`src/rtl/adc_spi_responder_if.sv`:
```
// SPI bus between the ADC interface master and the emulated ADC responder.
interface adc_spi_responder_if;
    logic csn;
    logic sck;
    logic sdi;
    logic sdo;

    modport master (output csn, output sck, output sdi, input sdo);
    modport slave  (input csn, input sck, input sdi, output sdo);
endinterface

```
`src/rtl/adc_spi_responder.sv`:
```
// Emulates a 2-channel 8-bit SPI ADC: synchronizes the bus into sys_clk, shifts out
// {4'b0, sample, 4'b0} and captures ADD2..ADD0 from DIN to select the next channel.
module adc_spi_responder #(
    parameter int unsigned SYNC_STAGES = 2,
    parameter int unsigned FRAME_BITS  = 16
) (
    input  logic                      sys_clk,
    input  logic                      rst,
    input  logic [7:0]                ch0_data,
    input  logic [7:0]                ch1_data,
    adc_spi_responder_if.slave        spi,
    output logic                      frame_done,
    output logic                      frame_abort,
    output logic                      cur_chan,
    output logic [2:0]                addr_latched
);

    typedef enum logic [1:0] {StIdle, StArmed, StShift, StDone} state_e;

    localparam logic [4:0] LastRise = 5'(FRAME_BITS);

    logic [SYNC_STAGES-1:0] csn_sync_q;
    logic [SYNC_STAGES-1:0] sck_sync_q;
    logic [SYNC_STAGES-1:0] sdi_sync_q;
    logic                   csn_prev_q;
    logic                   sck_prev_q;

    logic csn_s, sck_s, sdi_s;
    logic csn_fall, csn_rise, sck_fall, sck_rise;

    state_e                state_q;
    logic [FRAME_BITS-1:0] frame_q;
    logic [4:0]            rise_cnt_q;
    logic [2:0]            addr_shadow_q;
    logic [2:0]            addr_latched_q;
    logic                  next_chan_q;
    logic                  cur_chan_q;
    logic                  sdo_q;
    logic                  frame_done_q;
    logic                  frame_abort_q;
    logic [7:0]            sample;

    always_ff @(posedge sys_clk) begin
        if (rst) begin
            csn_sync_q <= '0;
            sck_sync_q <= '0;
            sdi_sync_q <= '0;
            csn_prev_q <= 1'b0;
            sck_prev_q <= 1'b0;
        end else begin
            csn_sync_q[0] <= spi.csn;
            sck_sync_q[0] <= spi.sck;
            sdi_sync_q[0] <= spi.sdi;
            for (int i = 1; i < int'(SYNC_STAGES); i++) begin
                csn_sync_q[i] <= csn_sync_q[i-1];
                sck_sync_q[i] <= sck_sync_q[i-1];
                sdi_sync_q[i] <= sdi_sync_q[i-1];
            end
            csn_prev_q <= csn_s;
            sck_prev_q <= sck_s;
        end
    end

    always_comb begin
        csn_s    = csn_sync_q[SYNC_STAGES-1];
        sck_s    = sck_sync_q[SYNC_STAGES-1];
        sdi_s    = sdi_sync_q[SYNC_STAGES-1];
        csn_fall = csn_prev_q & ~csn_s;
        csn_rise = ~csn_prev_q & csn_s;
        sck_fall = sck_prev_q & ~sck_s;
        sck_rise = ~sck_prev_q & sck_s;
        sample   = next_chan_q ? ch1_data : ch0_data;
    end

    always_ff @(posedge sys_clk) begin
        if (rst) begin
            state_q        <= StIdle;
            frame_q        <= '0;
            rise_cnt_q     <= '0;
            addr_shadow_q  <= '0;
            addr_latched_q <= '0;
            next_chan_q    <= 1'b0;
            cur_chan_q     <= 1'b0;
            sdo_q          <= 1'b0;
            frame_done_q   <= 1'b0;
            frame_abort_q  <= 1'b0;
        end else begin
            frame_done_q  <= 1'b0;
            frame_abort_q <= 1'b0;
            unique case (state_q)
                StIdle: begin
                    sdo_q <= 1'b0;
                    if (csn_s) state_q <= StArmed;
                end
                StArmed: begin
                    sdo_q <= 1'b0;
                    // sck edges coincident with the csn fall are dropped here by construction
                    if (csn_fall) begin
                        state_q       <= StShift;
                        frame_q       <= {4'b0000, sample, 4'b0000};
                        sdo_q         <= 1'b0;
                        cur_chan_q    <= next_chan_q;
                        addr_shadow_q <= '0;
                        rise_cnt_q    <= '0;
                    end
                end
                StShift: begin
                    if (csn_rise) begin
                        sdo_q      <= 1'b0;
                        rise_cnt_q <= '0;
                        if (rise_cnt_q == LastRise) begin
                            state_q        <= StDone;
                            frame_done_q   <= 1'b1;
                            addr_latched_q <= addr_shadow_q;
                            next_chan_q    <= addr_shadow_q[0];
                        end else begin
                            state_q       <= StArmed;
                            frame_abort_q <= 1'b1;
                        end
                    end else if (sck_rise && (rise_cnt_q < LastRise)) begin
                        rise_cnt_q <= rise_cnt_q + 5'd1;
                        // rise_cnt_q is the 0-based index of this edge: edges 3..5 carry ADD2..ADD0
                        case (rise_cnt_q)
                            5'd2:    addr_shadow_q[2] <= sdi_s;
                            5'd3:    addr_shadow_q[1] <= sdi_s;
                            5'd4:    addr_shadow_q[0] <= sdi_s;
                            default: ;
                        endcase
                    end else if (sck_fall) begin
                        frame_q <= {frame_q[FRAME_BITS-2:0], 1'b0};
                        sdo_q   <= frame_q[FRAME_BITS-2];
                    end
                end
                StDone: begin
                    sdo_q   <= 1'b0;
                    state_q <= StArmed;
                end
                default: begin
                    sdo_q   <= 1'b0;
                    state_q <= StIdle;
                end
            endcase
        end
    end

    assign spi.sdo      = sdo_q;
    assign frame_done   = frame_done_q;
    assign frame_abort  = frame_abort_q;
    assign cur_chan     = cur_chan_q;
    assign addr_latched = addr_latched_q;

endmodule

```
`src/flat_wrapper.sv`:
```
// flat-port wrapper written by rule: the top's interface ports become plain ports
module adc_spi_responder_flat 
#(
    parameter int unsigned SYNC_STAGES = 2,
    parameter int unsigned FRAME_BITS  = 16
)
  (sys_clk, rst, ch0_data, ch1_data, frame_done, frame_abort, cur_chan, addr_latched, spi_csn, spi_sck, spi_sdi, spi_sdo);
  adc_spi_responder_if spi_i ();
  input  logic sys_clk;
  input  logic rst;
  input  logic [7:0] ch0_data;
  input  logic [7:0] ch1_data;
  output logic frame_done;
  output logic frame_abort;
  output logic cur_chan;
  output logic [2:0] addr_latched;
  input wire logic [$bits(spi_i.csn)-1:0] spi_csn;
  input wire logic [$bits(spi_i.sck)-1:0] spi_sck;
  input wire logic [$bits(spi_i.sdi)-1:0] spi_sdi;
  output wire logic [$bits(spi_i.sdo)-1:0] spi_sdo;
  assign spi_i.csn = spi_csn;
  assign spi_i.sck = spi_sck;
  assign spi_i.sdi = spi_sdi;
  assign spi_sdo = spi_i.sdo;
  adc_spi_responder #(.SYNC_STAGES(SYNC_STAGES), .FRAME_BITS(FRAME_BITS)) u_core (.sys_clk(sys_clk), .rst(rst), .ch0_data(ch0_data), .ch1_data(ch1_data), .spi(spi_i), .frame_done(frame_done), .frame_abort(frame_abort), .cur_chan(cur_chan), .addr_latched(addr_latched));
endmodule
```
`config.mk`:
```
export PLATFORM = asap7
export DESIGN_NAME = adc_spi_responder_flat
export DESIGN_NICKNAME = d
export VERILOG_FILES = /design/src/rtl/adc_spi_responder_if.sv /design/src/rtl/adc_spi_responder.sv /design/src/flat_wrapper.sv
export SDC_FILE = /design/constraint.sdc
export NUM_CORES = 1
export LEC_CHECK = 0
export ABC_AREA = 1
export ABC_CLOCK_PERIOD_IN_PS = 300
export BUFFER_PORTS_ARGS = -buffer_cell BUFx2_ASAP7_75t_R
export CAP_MARGIN = 20
export CORE_ASPECT_RATIO = 2
export CORE_MARGIN = 1
export CORE_UTILIZATION = 30
export CORNER = BC
export CTS_BUF_LIST = BUFx8_ASAP7_75t_R
export DETAILED_ROUTE_END_ITERATION = 8
export PLACE_DENSITY_LB_ADDON = 0.12
export SLEW_MARGIN = 15
export SYNTH_ARGS = -nofsm -noshare
export SYNTH_HDL_FRONTEND = slang
export SYNTH_SLANG_ARGS = --single-unit
```
`constraint.sdc`:
```
# times in ps, capacitances in fF
create_clock -name sys_clk -period 300 [get_ports sys_clk]
set_input_delay 0 -clock sys_clk [delete_from_list [all_inputs] [get_ports sys_clk]]
set_output_delay 0 -clock sys_clk [all_outputs]
set_load 1 [all_outputs]
```
`asap7_excerpts/config.mk`:
```
# From asap7/config.mk (excerpt)
# A value set with ?= is a default, which the design's own settings replace.
export DONT_USE_CELLS          = *x1p*_ASAP7* *xp*_ASAP7*
export DONT_USE_CELLS          += SDF* ICG*
export MIN_ROUTING_LAYER       ?= M2
export MIN_CLK_ROUTING_LAYER   ?= M4
export MAX_ROUTING_LAYER       ?= M7
```
`asap7_excerpts/tech.lef`:
```
# From asap7/lef/asap7_tech_1x_201209.lef (excerpt)
LAYER M1
  TYPE ROUTING ;
  DIRECTION VERTICAL ;
  PITCH 0.036 ;
  WIDTH 0.018 ;
END M1
LAYER M2
  TYPE ROUTING ;
  DIRECTION HORIZONTAL ;
  WIDTH 0.018 ;
  PITCH 0.045 0.036 ;
END M2
LAYER M3
  TYPE ROUTING ;
  DIRECTION VERTICAL ;
  PITCH 0.036 ;
  WIDTH 0.018 ;
END M3
LAYER M4
  TYPE ROUTING ;
  DIRECTION HORIZONTAL ;
  PITCH 0.048 ;
  WIDTH 0.024 ;
END M4
LAYER M5
  TYPE ROUTING ;
  DIRECTION VERTICAL ;
  PITCH 0.048 ;
  WIDTH 0.024 ;
END M5
LAYER M6
  TYPE ROUTING ;
  DIRECTION HORIZONTAL ;
  PITCH 0.064 ;
  WIDTH 0.032 ;
END M6
LAYER M7
  TYPE ROUTING ;
  DIRECTION VERTICAL ;
  PITCH 0.064 ;
  WIDTH 0.032 ;
  TYPE ROUTING ;
  DIRECTION VERTICAL ;
END M7
# From asap7/lef/asap7sc7p5t_28_R_1x_220121a.lef (excerpt)
SITE asap7sc7p5t
  CLASS CORE ;
  SIZE 0.054 BY 0.270 ;
END asap7sc7p5t
```
`asap7_excerpts/setRC.tcl`:
```
# From asap7/setRC.tcl (excerpt)
# Resistance in kohm and capacitance in fF, per um of wire. Final timing uses extracted values instead.
set_layer_rc -layer M2 -resistance 4.62311E-02 -capacitance 1.84542E-01
set_layer_rc -layer M3 -resistance 3.63251E-02 -capacitance 1.53955E-01
set_layer_rc -layer M4 -resistance 2.03083E-02 -capacitance 1.89434E-01
set_layer_rc -layer M5 -resistance 1.93005E-02 -capacitance 1.71593E-01
set_layer_rc -layer M6 -resistance 1.18619E-02 -capacitance 1.76146E-01
set_layer_rc -layer M7 -resistance 1.25311E-02 -capacitance 1.47030E-01
set_wire_rc -signal -resistance 3.23151E-02 -capacitance 1.73323E-01
set_wire_rc -clock -resistance 5.13971E-02 -capacitance 1.44549E-01
```
`asap7_excerpts/cells.lib`:
```
/* Excerpt of the cell library that the flow read, with its values unchanged. It holds, for a
   selection of cell families, the type with the most total area after synthesis of the first run.
   It also covers part of the worst setup path after synthesis of the first run. Some of that path's
   arcs have their delay table, with only the index points near the path's slews and loads. All
   files have the units and conditions of the first. Other cells, attributes and tables are omitted.
   */
/* asap7/lib/NLDM/asap7sc7p5t_AO_RVT_FF_nldm_211120.lib.gz */
library (asap7sc7p5t_AO_RVT_FF_nldm_211120) {
  delay_model : table_lookup;
  capacitive_load_unit (1,ff);
  leakage_power_unit : "1pW";
  time_unit : "1ps";
  voltage_unit : "1V";
  nom_temperature : 0;
  nom_voltage : 0.77;
  operating_conditions (PVT_0P77V_0C) {
    process : 1;
    temperature : 0;
    voltage : 0.77;
  }
  lu_table_template (delay_template_7x7_x1) {
    variable_1 : input_net_transition;
    variable_2 : total_output_net_capacitance;
  }
  cell (AO21x2_ASAP7_75t_R) {
    area : 0.10206;
    pin (Y) {
      direction : output;
      function : "(A1 * A2) + (B)";
      max_capacitance : 92.16;
      timing () {
        related_pin : "A1";
        timing_sense : positive_unate;
        timing_type : combinational;
        cell_fall (delay_template_7x7_x1) {
          index_1 ("10, 20, 40");
          index_2 ("1.44, 2.88");
          values ( \
            "18.8676, 21.3542", \
            "22.0523, 24.496", \
            "27.2385, 29.7824" \
          );
        }
      }
    }
    pin (A1) {
      direction : input;
      capacitance : 0.619635;
    }
    pin (A2) {
      direction : input;
      capacitance : 0.635558;
    }
    pin (B) {
      direction : input;
      capacitance : 0.635811;
    }
  }
  cell (AOI21x1_ASAP7_75t_R) {
    area : 0.11664;
    leakage_power () {
      value : 80.7926;
    }
    pin (Y) {
      direction : output;
      function : "(!A1 * !B) + (!A2 * !B)";
      max_capacitance : 23.04;
    }
    pin (A1) {
      direction : input;
      capacitance : 1.23979;
    }
    pin (A2) {
      direction : input;
      capacitance : 1.08977;
    }
    pin (B) {
      direction : input;
      capacitance : 1.24162;
    }
  }
}
/* asap7/lib/NLDM/asap7sc7p5t_INVBUF_RVT_FF_nldm_220122.lib.gz */
library (asap7sc7p5t_INVBUF_RVT_FF_nldm_211120) {
  lu_table_template (delay_template_7x7_x1) {
    variable_1 : input_net_transition;
    variable_2 : total_output_net_capacitance;
  }
  cell (BUFx6f_ASAP7_75t_R) {
    area : 0.1458;
    pin (Y) {
      direction : output;
      function : "A";
      max_capacitance : 184.32;
      timing () {
        related_pin : "A";
        timing_sense : positive_unate;
        timing_type : combinational;
        cell_fall (delay_template_7x7_x1) {
          index_1 ("10, 20");
          index_2 ("5.76, 11.52");
          values ( \
            "14.9841, 17.745", \
            "18.0847, 20.795" \
          );
        }
      }
    }
    pin (A) {
      direction : input;
      capacitance : 1.33316;
    }
  }
  cell (INVx1_ASAP7_75t_R) {
    area : 0.04374;
    pin (Y) {
      direction : output;
      function : "!A";
      max_capacitance : 46.08;
      timing () {
        related_pin : "A";
        timing_sense : negative_unate;
        timing_type : combinational;
        cell_fall (delay_template_7x7_x1) {
          index_1 ("20, 40");
          index_2 ("1.44, 2.88");
          values ( \
            "10.1602, 14.3589", \
            "13.0167, 18.6943" \
          );
        }
      }
    }
    pin (A) {
      direction : input;
      capacitance : 0.683716;
    }
  }
}
/* asap7/lib/NLDM/asap7sc7p5t_SIMPLE_RVT_FF_nldm_211120.lib.gz */
library (asap7sc7p5t_SIMPLE_RVT_FF_nldm_250407) {
  lu_table_template (delay_template_7x7) {
    variable_1 : input_net_transition;
    variable_2 : total_output_net_capacitance;
  }
  cell (NAND2x2_ASAP7_75t_R) {
    area : 0.1458;
    pin (Y) {
      direction : output;
      function : "(!A) + (!B)";
      max_capacitance : 92.16;
      timing () {
        related_pin : "B";
        timing_sense : negative_unate;
        timing_type : combinational;
        cell_rise (delay_template_7x7) {
          index_1 ("10, 20");
          index_2 ("2.88, 5.76");
          values ( \
            "10.0419, 14.0515", \
            "12.9648, 17.418" \
          );
        }
      }
    }
    pin (A) {
      direction : input;
      capacitance : 2.09909;
    }
    pin (B) {
      direction : input;
      capacitance : 2.22176;
    }
  }
  cell (NOR2x1_ASAP7_75t_R) {
    area : 0.08748;
    cell_leakage_power : 45.8729;
    leakage_power () {
      value : 45.8729;
    }
    pin (Y) {
      direction : output;
      function : "(!A * !B)";
      max_capacitance : 46.08;
    }
    pin (A) {
      direction : input;
      capacitance : 1.08944;
    }
    pin (B) {
      direction : input;
      capacitance : 1.10419;
    }
  }
  cell (NOR2x2_ASAP7_75t_R) {
    area : 0.1458;
    pin (Y) {
      direction : output;
      function : "(!A * !B)";
      max_capacitance : 92.16;
      timing () {
        related_pin : "B";
        timing_sense : negative_unate;
        timing_type : combinational;
        cell_rise (delay_template_7x7) {
          index_1 ("10, 20, 40");
          index_2 ("1.44, 2.88");
          values ( \
            "7.48035, 9.57951", \
            "9.25752, 12.0381", \
            "11.6423, 15.2468" \
          );
        }
        cell_fall (delay_template_7x7) {
          index_1 ("5, 10, 20");
          index_2 ("2.88, 5.76");
          values ( \
            "7.70801, 11.1926", \
            "9.18673, 12.7118", \
            "11.553, 15.7468" \
          );
        }
      }
    }
    pin (A) {
      direction : input;
      capacitance : 2.10831;
    }
    pin (B) {
      direction : input;
      capacitance : 2.22658;
    }
  }
}
/* asap7/lib/NLDM/asap7sc7p5t_SEQ_RVT_FF_nldm_220123.lib */
library (asap7sc7p5t_SEQ_RVT_FF_nldm_220123) {
  lu_table_template (delay_template_7x7) {
    variable_1 : input_net_transition;
    variable_2 : total_output_net_capacitance;
  }
  cell (DFFHQNx1_ASAP7_75t_R) {
    area : 0.2916;
    leakage_power () {
      value : 150.698;
    }
    pin (QN) {
      direction : output;
      function : "IQN";
      max_capacitance : 46.08;
      timing () {
        related_pin : "CLK";
        timing_sense : non_unate;
        timing_type : rising_edge;
        cell_rise (delay_template_7x7) {
          index_1 ("5, 10, 20");
          index_2 ("2.88, 5.76");
          values ( \
            "42.5329, 51.6495", \
            "44.0722, 53.2093", \
            "46.6707, 55.7888" \
          );
        }
      }
    }
    pin (CLK) {
      direction : input;
      capacitance : 0.52201;
    }
    pin (D) {
      direction : input;
      capacitance : 0.62135;
    }
    ff (IQN,IQNN) {
      clocked_on : "CLK";
      next_state : "!D";
    }
  }
}
```
# Yosys cells after proc, flatten, opt, wreduce, memory -nomap -nowiden
# Cells that the tools add are included.
# totals
in_bits,21
latch_bits,0
rom_bits,0
ff_bits,41
mem_bits_rw,0
mem_count,0
# classes
magnitude_cmp,1
n_bitwise,10
mul,0
addsub,1
div_mod_pow,0
n_eq_ne,20
shifts,0
muxes,28
reduce_logical,14
# ops
op,n
$mux W15,4
$pmux W15 S2,1
$reduce_and A5 Y1,4
$mux W5,3
$eq A5 B2 Y1 const B,2
$ne A2 B1 Y1 const B,5
$ne A2 B2 Y1 const B,5
$pmux W5 S2,1
$mux W3,3
$reduce_and A3 Y1,3
$mux W1,8
$mux W2,4
$mux W8,1
$pmux W2 S4,1
$ne A3 B1 Y1 const B,2
$not A1 Y1,6
$pmux W3 S2,1
$reduce_or A3 Y1,2
$add A5 B1 Y5 const B,1
$eq A5 B3 Y1 const B,1
$eq A5 B5 Y1 const B,1
$lt A5 B5 Y1 const B,1
$and A1 B1 Y1,4
$eq A2 B2 Y1 const B,2
7 further kinds,8

# Depth between registers and ports, before layout
# Gate-level depths: netlist of the first run.
# logic_depth
ltp_word,6
ltp_mapped,8
depth_no_buf,8

# Worst setup path before layout of the first run
# No wires, ideal clock.
# synth_path
path_kind,register to register
start,register u_core.state_q[1]
end,register u_core.frame_q[13]
synth_period_minus_slack_ps,179.0
setup_ps,15.1
arrival_ps,163.9
path_slack_ps,121.0
t_required_ps,284.9
stages_incl_launch_ff,9
cell_sequence,DFFHQNx1 > INVx1 > NAND2x2 > NOR2x2 > NOR2x2 > NOR2x2 > BUFx6f > AO21x2 > NOR2x2
# synth_between
elab_chain_len,3
elab_cells_between_ends,9
cone_classes,eq/ne: 6; mux: 1; reduce/logical: 2
# synth_lines
item,line,rtl
"start, declared",adc_spi_responder.sv:31,state_e state_q;
"start signal, assigned",adc_spi_responder.sv:77,state_q <= StIdle;
"start signal, assigned",adc_spi_responder.sv:93,if (csn_s) state_q <= StArmed;
"start signal, assigned",adc_spi_responder.sv:99,state_q <= StShift;
$eq A2 B2 Y1 / $eq A2 B1 Y1 (equally long branches),adc_spi_responder.sv:90,unique case (state_q)
"$ne A2 B2 Y1 (no source line), or another cell as far along",-,
$reduce_and A5 Y1 (no source line),-,
"end signal, assigned",adc_spi_responder.sv:100,"frame_q <= {4'b0000, sample, 4'b0000};"
"end signal, assigned",adc_spi_responder.sv:130,"frame_q <= {frame_q[FRAME_BITS-2:0], 1'b0};"
"end, declared",adc_spi_responder.sv:32,logic [FRAME_BITS-1:0] frame_q;
# Several ways; a longest one is shown, not always the timed one.
# A chain may end at the register's enable or synchronous reset.

# Worst setup path in the final report of the first run
# layout_path
start,register u_core.csn_sync_q[1]
end,register u_core.frame_q[13]
# layout_between
elab_chain_len,4
elab_cells_between_ends,6
cone_classes,eq/ne: 2; bitwise: 3; reduce/logical: 1
# layout_lines
item,line,rtl
"start, declared",adc_spi_responder.sv:22,logic [SYNC_STAGES-1:0] csn_sync_q;
"start signal, assigned by index",adc_spi_responder.sv:55,csn_sync_q[i] <= csn_sync_q[i-1];
$not A1 Y1,adc_spi_responder.sv:68,csn_fall = csn_prev_q & ~csn_s;
$and A1 B1 Y1,adc_spi_responder.sv:68,
$ne A2 B1 Y1 (no source line),-,
$reduce_and A5 Y1 (no source line) *,-,
# Every way passes the cells marked *; elsewhere a longest branch is shown, timed or not.

# Use of the excerpt's cells after synthesis of the first run
# synth_cell_usage
lib_cell,n,total_area_um2
DFFHQNx1,36,10.498
AOI21x1,28,3.266
NOR2x1,30,2.624
INVx1,34,1.487
NOR2x2,9,1.312
BUFx6f,2,0.292
NAND2x2,1,0.146
AO21x2,1,0.102
other types (17),93,9.258
all cells,234,28.985

# Slew, load and delay along the worst setup path after synthesis of the first run
# No wires, ideal clock.
# synth_launch
path_kind,register to register
launch_clk_at_ps,0.0
# synth_path_arcs
lib_cell,pins,edge_in_out,in_slew_ps,load_cap_fF,cell_delay_ps
DFFHQNx1,CLK->QN,rise->rise,0.0,3.80,43.9
INVx1,A->Y,rise->fall,31.0,2.22,14.5
NAND2x2,B->Y,fall->rise,17.9,4.55,14.9
NOR2x2,A->Y,rise->fall,23.3,7.34,19.6
NOR2x2,A->Y,fall->rise,26.6,3.66,14.0
NOR2x2,B->Y,rise->fall,19.6,3.34,12.1
BUFx6f,A->Y,fall->fall,13.6,9.45,17.9
AO21x2,A1->Y,fall->fall,11.5,2.22,20.7
NOR2x2,B->Y,fall->rise,10.1,0.62,6.3
# synth_capture
arrival_ps,163.9
t_required_ps,284.9
path_slack_ps,121.0

==> results of run 1 <==
[critical path, delay by kind of cell, from the launching register on]
family / cells / cell delay (ps)
simple gates: 6 / 135
buf+inv: 1 / 11
flops: 1 / 51
[metal layers]
| layer | part of all wire | vias to the layer above | wire length [microns] |
|---|---|---|---|
| M1 | - | 827 | - |
| M5 | 0.041 | 0 | 22 |
| M4 | 0.041 | 19 | 22 |
| M3 | 0.60 | 41 | 321 |
| M7 | 0 | - | 0 |
| M2 | 0.32 | 967 | 169 |
| M6 | 0 | 0 | 0 |
[sequential cells by signal (all words and copies together) (netlist names)]
register,flops
u_core.sck_sync_q,2
u_core.spi.sdo,1
u_core.state_q,2
u_core.frame_done,1
u_core.addr_shadow_q,3
u_core.rise_cnt_q,5
u_core.frame_abort,1
u_core.sdi_sync_q,2
u_core.csn_sync_q,2
u_core.csn_prev_q,1
u_core.sck_prev_q,1
u_core.addr_latched,3
u_core.cur_chan,1
u_core.frame_q,11
[power groups by stage]
stage / registers, uW / logic [uW] / clock network (uW)
2_1_floorplan: 191 / 20.5 / 0
6_report: 186 / 32.0 / 148
5_1_grt: 186 / 33.5 / 156
3_3_place_gp: 192 / 27.1 / 0
3_5_place_dp: 192 / 27.2 / 0
4_1_cts: 186 / 32.3 / 151
[placed cells by master, fill, tap and decap left out, types with 2 or more instances in the layout]
cell	count
DFFHQNx1	36
NOR2x1	30
BUFx3	2
AND4x1	2
AND3x1	7
AND2x2	14
BUFx2	45
OAI21x1	22
OA21x2	5
BUFx8	5
AOI21x1	28
INVx1	35
NAND2x1	17
OA211x2	2
AO21x1	7
INVx2	2
INVx3	2
NOR2x2	9
NAND3x1	3
[cells by family (layout without fill, tap and decap cells)]
kind of cell           after synthesis  count (layout)  synth area share
AOI/OAI and AO/OA                   67              67             0.262
DFF                                 36              36             0.362
buffers and inverters               47              91            0.0915
and+or+nand+nor                     84              84             0.285
[repair_timing]
| item | CTS | global route |
|---|---|---|
| hold buffers | 18 | 0 |
| resized for setup | 0 | 0 |
| hold endpoints to repair | 24 | 0 |
[metrics by stage]
| stage | cell area [sq um] | power (uW) |
|---|---|---|
| after detailed placement | 33.1 | 219 |
| final | 35.4 | 366 |
| after floorplan | 29.0 | 212 |
| after global placement | 33.1 | 219 |
| after global routing | 35.4 | 376 |
| after CTS | 35.4 | 370 |
[layout make-up]
cell class	instances	area, sq um
clock buffer	5	0.875
clock inverter	3	0.175
fill	513	59.7
inverter	36	1.62
multi-input combinational	151	15.8
sequential	36	10.5
tap	102	2.97
timing repair buffer	47	3.46
[worst max path at each step]
stage                                               start                              end
after floorplan            u_core.state_q[1]$_SDFFE_PP0P_  u_core.frame_q[13]$_SDFFE_PP0P_
after global placement    u_core.csn_sync_q[1]$_SDFF_PP0_  u_core.frame_q[13]$_SDFFE_PP0P_
after detailed placement  u_core.csn_sync_q[1]$_SDFF_PP0_  u_core.frame_q[13]$_SDFFE_PP0P_
after CTS                 u_core.csn_sync_q[1]$_SDFF_PP0_  u_core.frame_q[13]$_SDFFE_PP0P_
after global routing      u_core.csn_sync_q[1]$_SDFF_PP0_  u_core.frame_q[13]$_SDFFE_PP0P_
final                     u_core.csn_sync_q[1]$_SDFF_PP0_  u_core.frame_q[13]$_SDFFE_PP0P_
==> results by group, run 1 <==
Critical path
  – CP max stage cell: DFFHQNx1
  – Reg2reg start: u_core.csn_sync_q[1]$_SDFF_PP0_
  – Worst Reg2Reg Path Length in Cells: 7
  – Worst EP arrival: 239 ps
  – Setup Crit Path Kind: reg2reg
  – Critical path cell sequence: NOR2x2 -> NOR2x2 -> NOR2x2 -> NOR2x2 -> INVx1 -> AND2x2 -> NOR2x2
  – Worst Path Required: 329 ps
  – Crit path top cell by count: NOR2x2
  – CP max FO: 21
  – R2R Setup Slk: 90 ps
  – Reg2reg end: u_core.frame_q[13]$_SDFFE_PP0P_
  – Crit path largest cell delay: 51 ps
  – Critical path startpoint category: flip-flop
  – Worst setup EP type: flip-flop

Drt
  – Routed vias/inst: 4.88
  – Drt pass-1 iters: 2
  – Final antenna-violating net count: 0
  – WL/cell: 1.41 microns
  – # DRC: 0
  – WL final: 536 microns
  – Via count: 1,854
  – Initial drt markers: 17

Global route
  – First-pass GRT wire length: 883 microns
  – Global Route Usage Sum: 0.0514
  – M3 usage: 0.127
  – Largest net degree at the start of global routing: 22
  – Routing usage on M4: 0.0169
  – Number of global-route vias before repair: 1,943
  – Gr ovfl total: 0
  – GR Util M2: 0.0792
  – Gr busiest metal: M3

Logic synthesis
  – Synth top cells by count: DFFHQNx1 (36), INVx1 (34), NOR2x1 (30), AOI21x1 (28), OAI21x1 (22)
  – Synth Instances: 234
  – Largest area contributor in the netlist: DFFHQNx1
  – Post-synth top area share: 0.362
  – Number of distinct library cells after synthesis: 25
  – Synth Warn #: 1
  – Dominant synthesized flop cell: DFFHQNx1
  – Count leader, synth: DFFHQNx1
  – Post-Syn Area: 29.0 sq um
  – Synthesized area per cell: 0.124 sq um
  – Async set-reset flop share out of synthesis: 0
  – #FFs+latches synth: 36
  – Register area share after synthesis: 0.362
  – Syn nets: 255
  – Largest cells by area after synthesis: DFFHQNx1 (36%), AOI21x1 (11%), NOR2x1 (9.1%)

STA
  – Hold Fails Final Rpt: 0
  – Crit path time final: 210 ps
  – Hold WS: 1.58 ps
  – Setup TNS: 0 ps
  – Worst-margin pin slew: 80.0 ps
  – Final worst-path cycle share: 0.700
  – Final WS setup: 90.0 ps
  – Max_slew headroom: 0.750
  – Fmax: 4760 MHz
  – Max Slew Vio Count: 0
  – Clk_skew: 1.73 ps
  – Final setup viols: 0
  – RSZ-0062 raised after global routing: false

Pwr
  – Pint: 279 uW
  – Peak supply drop: 0.00356 V
  – Sequential power share: 0.509
  – LEAKAGE: 0.0204 uW
  – Sw Pwr: 86.4 uW
  – Power per cell area: 10,300 mW/mm^2
  – Clock group share of total power: 0.404
  – Sw frac: 0.236
  – Gate power share: 0.087

Clock tree
  – Number of buffers created by CTS: 5
  – Max Root-Sink Buffers: 2
  – Reg clk slew, reported paths: 12 ps
  – CTS tree: built
  – TritonCTS Sinks: 36
  – H-tree depth: 2
  – Skew-Pair Late Insertion Delay: 36 ps
  – Post-CTS setup buffers: 0
  – Root buf cell: BUFx8

Run status
  – Status: finished clean

Layout
  – Post-layout util: 0.372
  – Cell Count, Final, Fillers Out: 380
  – Share of layout cells above drive strength 1: 0.317
  – Syn-to-layout area delta: 22.2%
  – # diodes: 0
  – NumNets Final: 298

Floorplan
  – Ports: 28
  – Row Count: 51
  – Initial Utilization: 0.305
  – Die ar.: 142 sq um
  – Core outline area: 95.2 sq um
  – Die Span Y: 15.9 microns
  – Die Wd: 8.95 microns

Placement
  – Hpwl dp: 425 microns
  – Port Buf Inserts: 27
  – Inst Count DP: 354
  – Pre-CTS setup slack: 84.3 ps
  – Gp weighted congestion: 0.491

Min path
  – Hold worst-path end: u_core.frame_q[4]$_SDFFE_PP0P_
  – Hold Path Stages: 4
  – Hold path start: ch1_data[0]
  – Worst min path class: in2reg

Job
  – MaxCap Viol Count: 0
Power figures use the tool's default switching activity.
==> run 2: changes to the inputs <==
- ABC_CLOCK_PERIOD_IN_PS: 300 -> 210
- clock period: 300 -> 210 ps (I/O delays scaled with it)
==> results by group, run 2 (synthesis results as in run 1) <==
Critical path
  – Crit path launch: u_core.state_q[0]$_SDFFE_PP0P_
  – Critical Path Sink: u_core.frame_q[10]$_SDFFE_PP0P_
  – Reg2reg end: u_core.frame_q[10]$_SDFFE_PP0P_
  – Worst EP arrival: 212 ps
  – Worst Reg2Reg Path Length in Cells: 7
  – Setup Crit Path Kind: reg2reg
  – R2R Setup Slk: 26 ps
  – Worst Path Required: 238 ps
  – CP max FO: 14
  – Worst setup EP type: flip-flop
  – Reg2reg start: u_core.state_q[0]$_SDFFE_PP0P_
  – Critical path startpoint category: flip-flop

Layout
  – NumNets Final: 306
  – Number of fill cells: 523
  – Post-layout util: 0.381
  – Post-route cell area: 36.2 sq um
  – Top reg by flops: u_core.frame_q
  – # diodes: 0
  – Top flop regs: u_core.frame_q x11, u_core.rise_cnt_q x5
  – Share of layout cells above drive strength 1: 0.336
  – Commonest non-fill, non-tap cells in the layout: BUFx2 (46), DFFHQNx1 (36), INVx1 (35), NOR2x1 (30), AOI21x1 (28)
  – Max reg flops: 11
  – Syn-to-layout area delta: 25.0%
  – Most common cell after layout, fill and taps aside: BUFx2

Clock tree
  – CTS tree: built
  – Root buf cell: BUFx8
  – TritonCTS Sinks: 36
  – H-tree depth: 2
  – Post_cts resized: 0
  – Skew-Pair Late Insertion Delay: 37 ps
  – Number of buffers created by CTS: 5
  – Reg clk slew, reported paths: 13 ps
  – Post-CTS Hold Buffers: 19
  – Max Root-Sink Buffers: 2
  – Post-CTS setup buffers: 0

Pwr
  – Sw Pwr: 130 uW
  – Clock group share of total power: 0.413
  – Design Power: 533 uW
  – Pint: 403 uW
  – LEAKAGE: 0.0214 uW
  – Peak supply drop: 0.00333 V
  – Sequential power share: 0.498
  – Sw frac: 0.244
  – Gate power share: 0.089
  – Power per cell area: 14,700 mW/mm^2

Placement
  – Gp weighted congestion: 0.494
  – Pre-CTS setup slack: 22.3 ps
  – Hpwl dp: 428 microns
  – Placed inst area: 33.7 sq um
  – Port Buf Inserts: 27

STA
  – Final WS setup: 26.2 ps
  – Clk_skew: 1.90 ps
  – Setup TNS: 0 ps
  – Final worst-path cycle share: 0.875
  – RSZ-0062 raised after global routing: false
  – Fmax: 5440 MHz
  – Worst-margin pin slew: 65.5 ps
  – Final setup viols: 0
  – Max_slew headroom: 0.795
  – Crit path time final: 184 ps
  – Hold Fails Final Rpt: 0
  – Max Slew Vio Count: 0

Floorplan
  – Die Wd: 8.95 microns
  – Ports: 28
  – Die Span Y: 15.9 microns
  – Row Count: 51
  – Die ar.: 142 sq um
  – Core outline area: 95.2 sq um
  – Initial Utilization: 0.305

Drt
  – WL final: 538 microns
  – Drt pass-1 iters: 2
  – Routed length on M3: 313 microns
  – # DRC: 0
  – Final antenna-violating net count: 0
  – M2 wire length: 177 microns
  – Routed vias/inst: 4.86
  – Initial drt markers: 23
  – Via count: 1,887
  – WL M4: 25 microns
  – WL/cell: 1.39 microns

Min path
  – Worst min path class: in2reg

Run status
  – Status: finished clean

Global route
  – Largest net degree at the start of global routing: 22
  – First-pass GRT wire length: 866 microns
  – Number of global-route vias before repair: 1,943
  – Global Route Usage Sum: 0.0510
  – Gr ovfl total: 0

Job
  – MaxCap Viol Count: 0
run 2: cell count changes in the layout (fill, tap and decap cells not counted):
cell | previous run | this run
BUFx2 | 45 | 46
BUFx3 | 2 | 8
BUFx6f | 0 | 1
INVx2 | 2 | 1
INVx3 | 2 | 1
INVx4 | 0 | 1
INVx5 | 0 | 1
run 2: area by class of cell:
| class | instances | area, sq um | share of cell area |
|---|---|---|---|
| multi-input combinational | 151 | 15.8 | 0.437 |
| sequential | 36 | 10.5 | 0.290 |
| timing repair buffer | 55 | 4.20 | 0.116 |
| tap | 102 | 2.97 | 0.0821 |
| inverter | 36 | 1.62 | 0.0447 |
| clock buffer | 5 | 0.875 | 0.0241 |
| clock inverter | 3 | 0.233 | 0.00644 |
run 2: how the worst min path moves through the flow:
stage / start / end / slack [ps] / cells past startpoint
floorplan: spi_csn / u_core.csn_sync_q[0]$_SDFF_PP0_ / 2 / 1
detailed placement: spi_csn / u_core.csn_sync_q[0]$_SDFF_PP0_ / 14 / 2
global route: ch0_data[2] / u_core.frame_q[6]$_SDFFE_PP0P_ / 4 / 5
global placement: spi_csn / u_core.csn_sync_q[0]$_SDFF_PP0_ / 14 / 2
finish: ch0_data[2] / u_core.frame_q[6]$_SDFFE_PP0P_ / 3 / 5
CTS: ch0_data[7] / u_core.frame_q[11]$_SDFFE_PP0P_ / 3 / 5
run 2: worst max-delay path, cell delays in order (launching register included):
cell and delay (ps):
DFFHQNx1 48, INVx2 15, NOR2x2 19, OA21x2 21, NOR2x2 26, BUFx6f 24
OAI21x1 9, AOI21x1 10
run 2: routing by layer:
| metal | global-route usage | share of wire | up-vias |
|---|---|---|---|
| M7 | 0 | 0 | - |
| M6 | 0 | 0 | 0 |
| M5 | 0.0229 | 0.041 | 0 |
| M4 | 0.0169 | 0.046 | 19 |
| M3 | 0.123 | 0.58 | 48 |
| M2 | 0.0812 | 0.33 | 977 |
| M1 | - | - | 843 |
run 2: power groups by stage:
stage | registers (uW) | logic [uW] | clock network, uW
floorplan | 273 | 29.2 | 0
global placement | 274 | 40.5 | 0
detailed placement | 274 | 40.6 | 0
CTS | 266 | 47.9 | 225
global route | 266 | 49.6 | 232
finish | 266 | 47.2 | 220
run 2: metrics by stage:
step	hold WS, ps	std cells
floorplan	2.15	234
global placement	13.8	361
detailed placement	14.0	361
CTS	2.52	388
global route	4.00	388
finish	3.27	388
==> run 3: changes to the inputs <==
- CORE_UTILIZATION: 30 -> 60
==> results by group, run 3 (synthesis results as in run 1) <==
Layout
  – Top flop regs: u_core.frame_q x11, u_core.rise_cnt_q x5
  – Top reg by flops: u_core.frame_q
  – Number of fill cells: 249
  – # diodes: 0
  – Cell Count, Final, Fillers Out: 355
  – Post-layout util: 0.744
  – FF+latch area: 10.5 sq um
  – Share of layout cells above drive strength 1: 0.325
  – Max reg flops: 11
  – Commonest non-fill, non-tap cells in the layout: BUFx2 (45), INVx1 (36), DFFHQNx1 (36), NOR2x1 (30), AOI21x1 (28)
  – Most common cell after layout, fill and taps aside: BUFx2
  – Syn-to-layout area delta: 21.2%
  – Combined area of the multi-input logic cells: 15.8 sq um
  – NumNets Final: 303

Critical path
  – Crit path largest cell delay: 48 ps
  – Setup Crit Path Kind: reg2reg
  – CP max FO: 14
  – Worst setup EP type: flip-flop
  – Critical path cell sequence: INVx1 -> NAND2x2 -> NOR2x2 -> NOR2x2 -> NOR2x2 -> BUFx6f -> OAI21x1 -> AOI21x1
  – Worst EP arrival: 221 ps
  – R2R Setup Slk: 15 ps
  – CP max stage cell: DFFHQNx1
  – Critical path startpoint category: flip-flop
  – Crit path top cell by count: NOR2x2
  – Worst Path Required: 237 ps

Drt
  – # DRC: 0
  – Routed vias/inst: 5.46
  – Initial drt markers: 23
  – Drt pass-1 iters: 2
  – WL/cell: 1.25 microns
  – WL final: 444 microns
  – Via count: 1,937
  – Final antenna-violating net count: 0

STA
  – Max Slew Vio Count: 0
  – RSZ-0062 raised after global routing: false
  – Max_slew headroom: 0.766
  – Clk_skew: 1.77 ps
  – Worst-margin pin slew: 74.9 ps
  – Setup TNS: 0 ps
  – Crit path time final: 195 ps
  – Fmax: 5130 MHz
  – Hold Fails Final Rpt: 0
  – Hold WS: 1.19 ps
  – Final worst-path cycle share: 0.928
  – Final setup viols: 0

Pwr
  – LEAKAGE: 0.0211 uW
  – Peak supply drop: 0.00736 V
  – Power per cell area: 15,100 mW/mm^2

Clock tree
  – H-tree depth: 2
  – Reg clk slew, reported paths: 11 ps
  – Root buf cell: BUFx8
  – Skew-Pair Late Insertion Delay: 36 ps
  – CTS tree: built
  – Number of buffers created by CTS: 5
  – Max Root-Sink Buffers: 2
  – Post_cts resized: 0
  – Post-CTS setup buffers: 0
  – TritonCTS Sinks: 36

Floorplan
  – Die ar.: 81.8 sq um
  – Ports: 28
  – Core outline area: 47.2 sq um
  – Die Wd: 6.91 microns
  – Row Count: 36
  – Die Span Y: 11.8 microns
  – Initial Utilization: 0.614

Global route
  – Gr ovfl total: 0
  – Global Route Usage Sum: 0.0730
  – First-pass GRT wire length: 779 microns
  – Number of global-route vias before repair: 1,934
  – Largest net degree at the start of global routing: 22

Job
  – MaxCap Viol Count: 0

Placement
  – Inst Count DP: 329
  – Port Buf Inserts: 27
  – Gp weighted congestion: 0.486
  – Hpwl dp: 341 microns

Run status
  – Status: finished clean

Min path
  – Worst min path class: in2reg
run 3: cell count changes in the layout (fill, tap and decap cells not counted), sizes merged:
cell  delta
INV      -1
BUF      -2
run 3: final timing paths:
path / startpoint / endpoint / cells past startpoint
worst max-delay path: u_core.state_q[1]$_SDFFE_PP0P_ / u_core.frame_q[7]$_SDFFE_PP0P_ / 8
worst min-delay path: ch1_data[0] / u_core.frame_q[4]$_SDFFE_PP0P_ / 4
worst max register to register: u_core.state_q[1]$_SDFFE_PP0P_ / u_core.frame_q[7]$_SDFFE_PP0P_ / 8
worst min register to register: u_core.csn_sync_q[0]$_SDFF_PP0_ / u_core.csn_sync_q[1]$_SDFF_PP0_ / 1
run 3: critical path: cells and delay by family (launching register included):
kind            cells  cell delay, ps
compound gates      2              20
buf+inv             2              42
flops               1              48
simple gates        4              73
run 3: where the power goes:
group          switching, uW  total [uW]  internal, uW
registers               2.99         266           263
clock network           86.4         217           131
logic                   22.2        46.7          24.4
run 3: timing repair:
item	4_1_cts	5_1_grt
setup endpoints to repair	0	0
hold endpoints to repair	24	0
hold buffers	18	0
run 3: metrics by stage:
step | power (uW) | area, sq um | setup slack [ps]
floorplan | 303 | 29.0 | 31.0
global placement | 313 | 32.7 | 19.6
detailed placement | 313 | 32.7 | 13.9
CTS | 532 | 35.1 | 16.2
global route | 541 | 35.1 | 6.10
finish | 530 | 35.1 | 15.1
run 3: final cells by class:
| class | instances | area share |
|---|---|---|
| inverter | 36 | 0.0461 |
| clock buffer | 6 | 0.0299 |
| timing repair buffer | 52 | 0.112 |
| sequential | 36 | 0.299 |
| multi-input combinational | 151 | 0.451 |
| clock inverter | 2 | 0.00249 |
| tap | 72 | 0.0598 |
run 3: per-layer routing:
layer | vias to the layer above | global-route usage | part of all wire | wire (microns)
M1 | 837 | - | - | -
M2 | 1017 | 0.139 | 0.36 | 160
M3 | 64 | 0.162 | 0.53 | 235
M4 | 19 | 0.0205 | 0.052 | 23
M5 | 0 | 0.0316 | 0.054 | 24
M6 | 0 | 0 | 0 | 0
M7 | - | 0 | 0 | 0
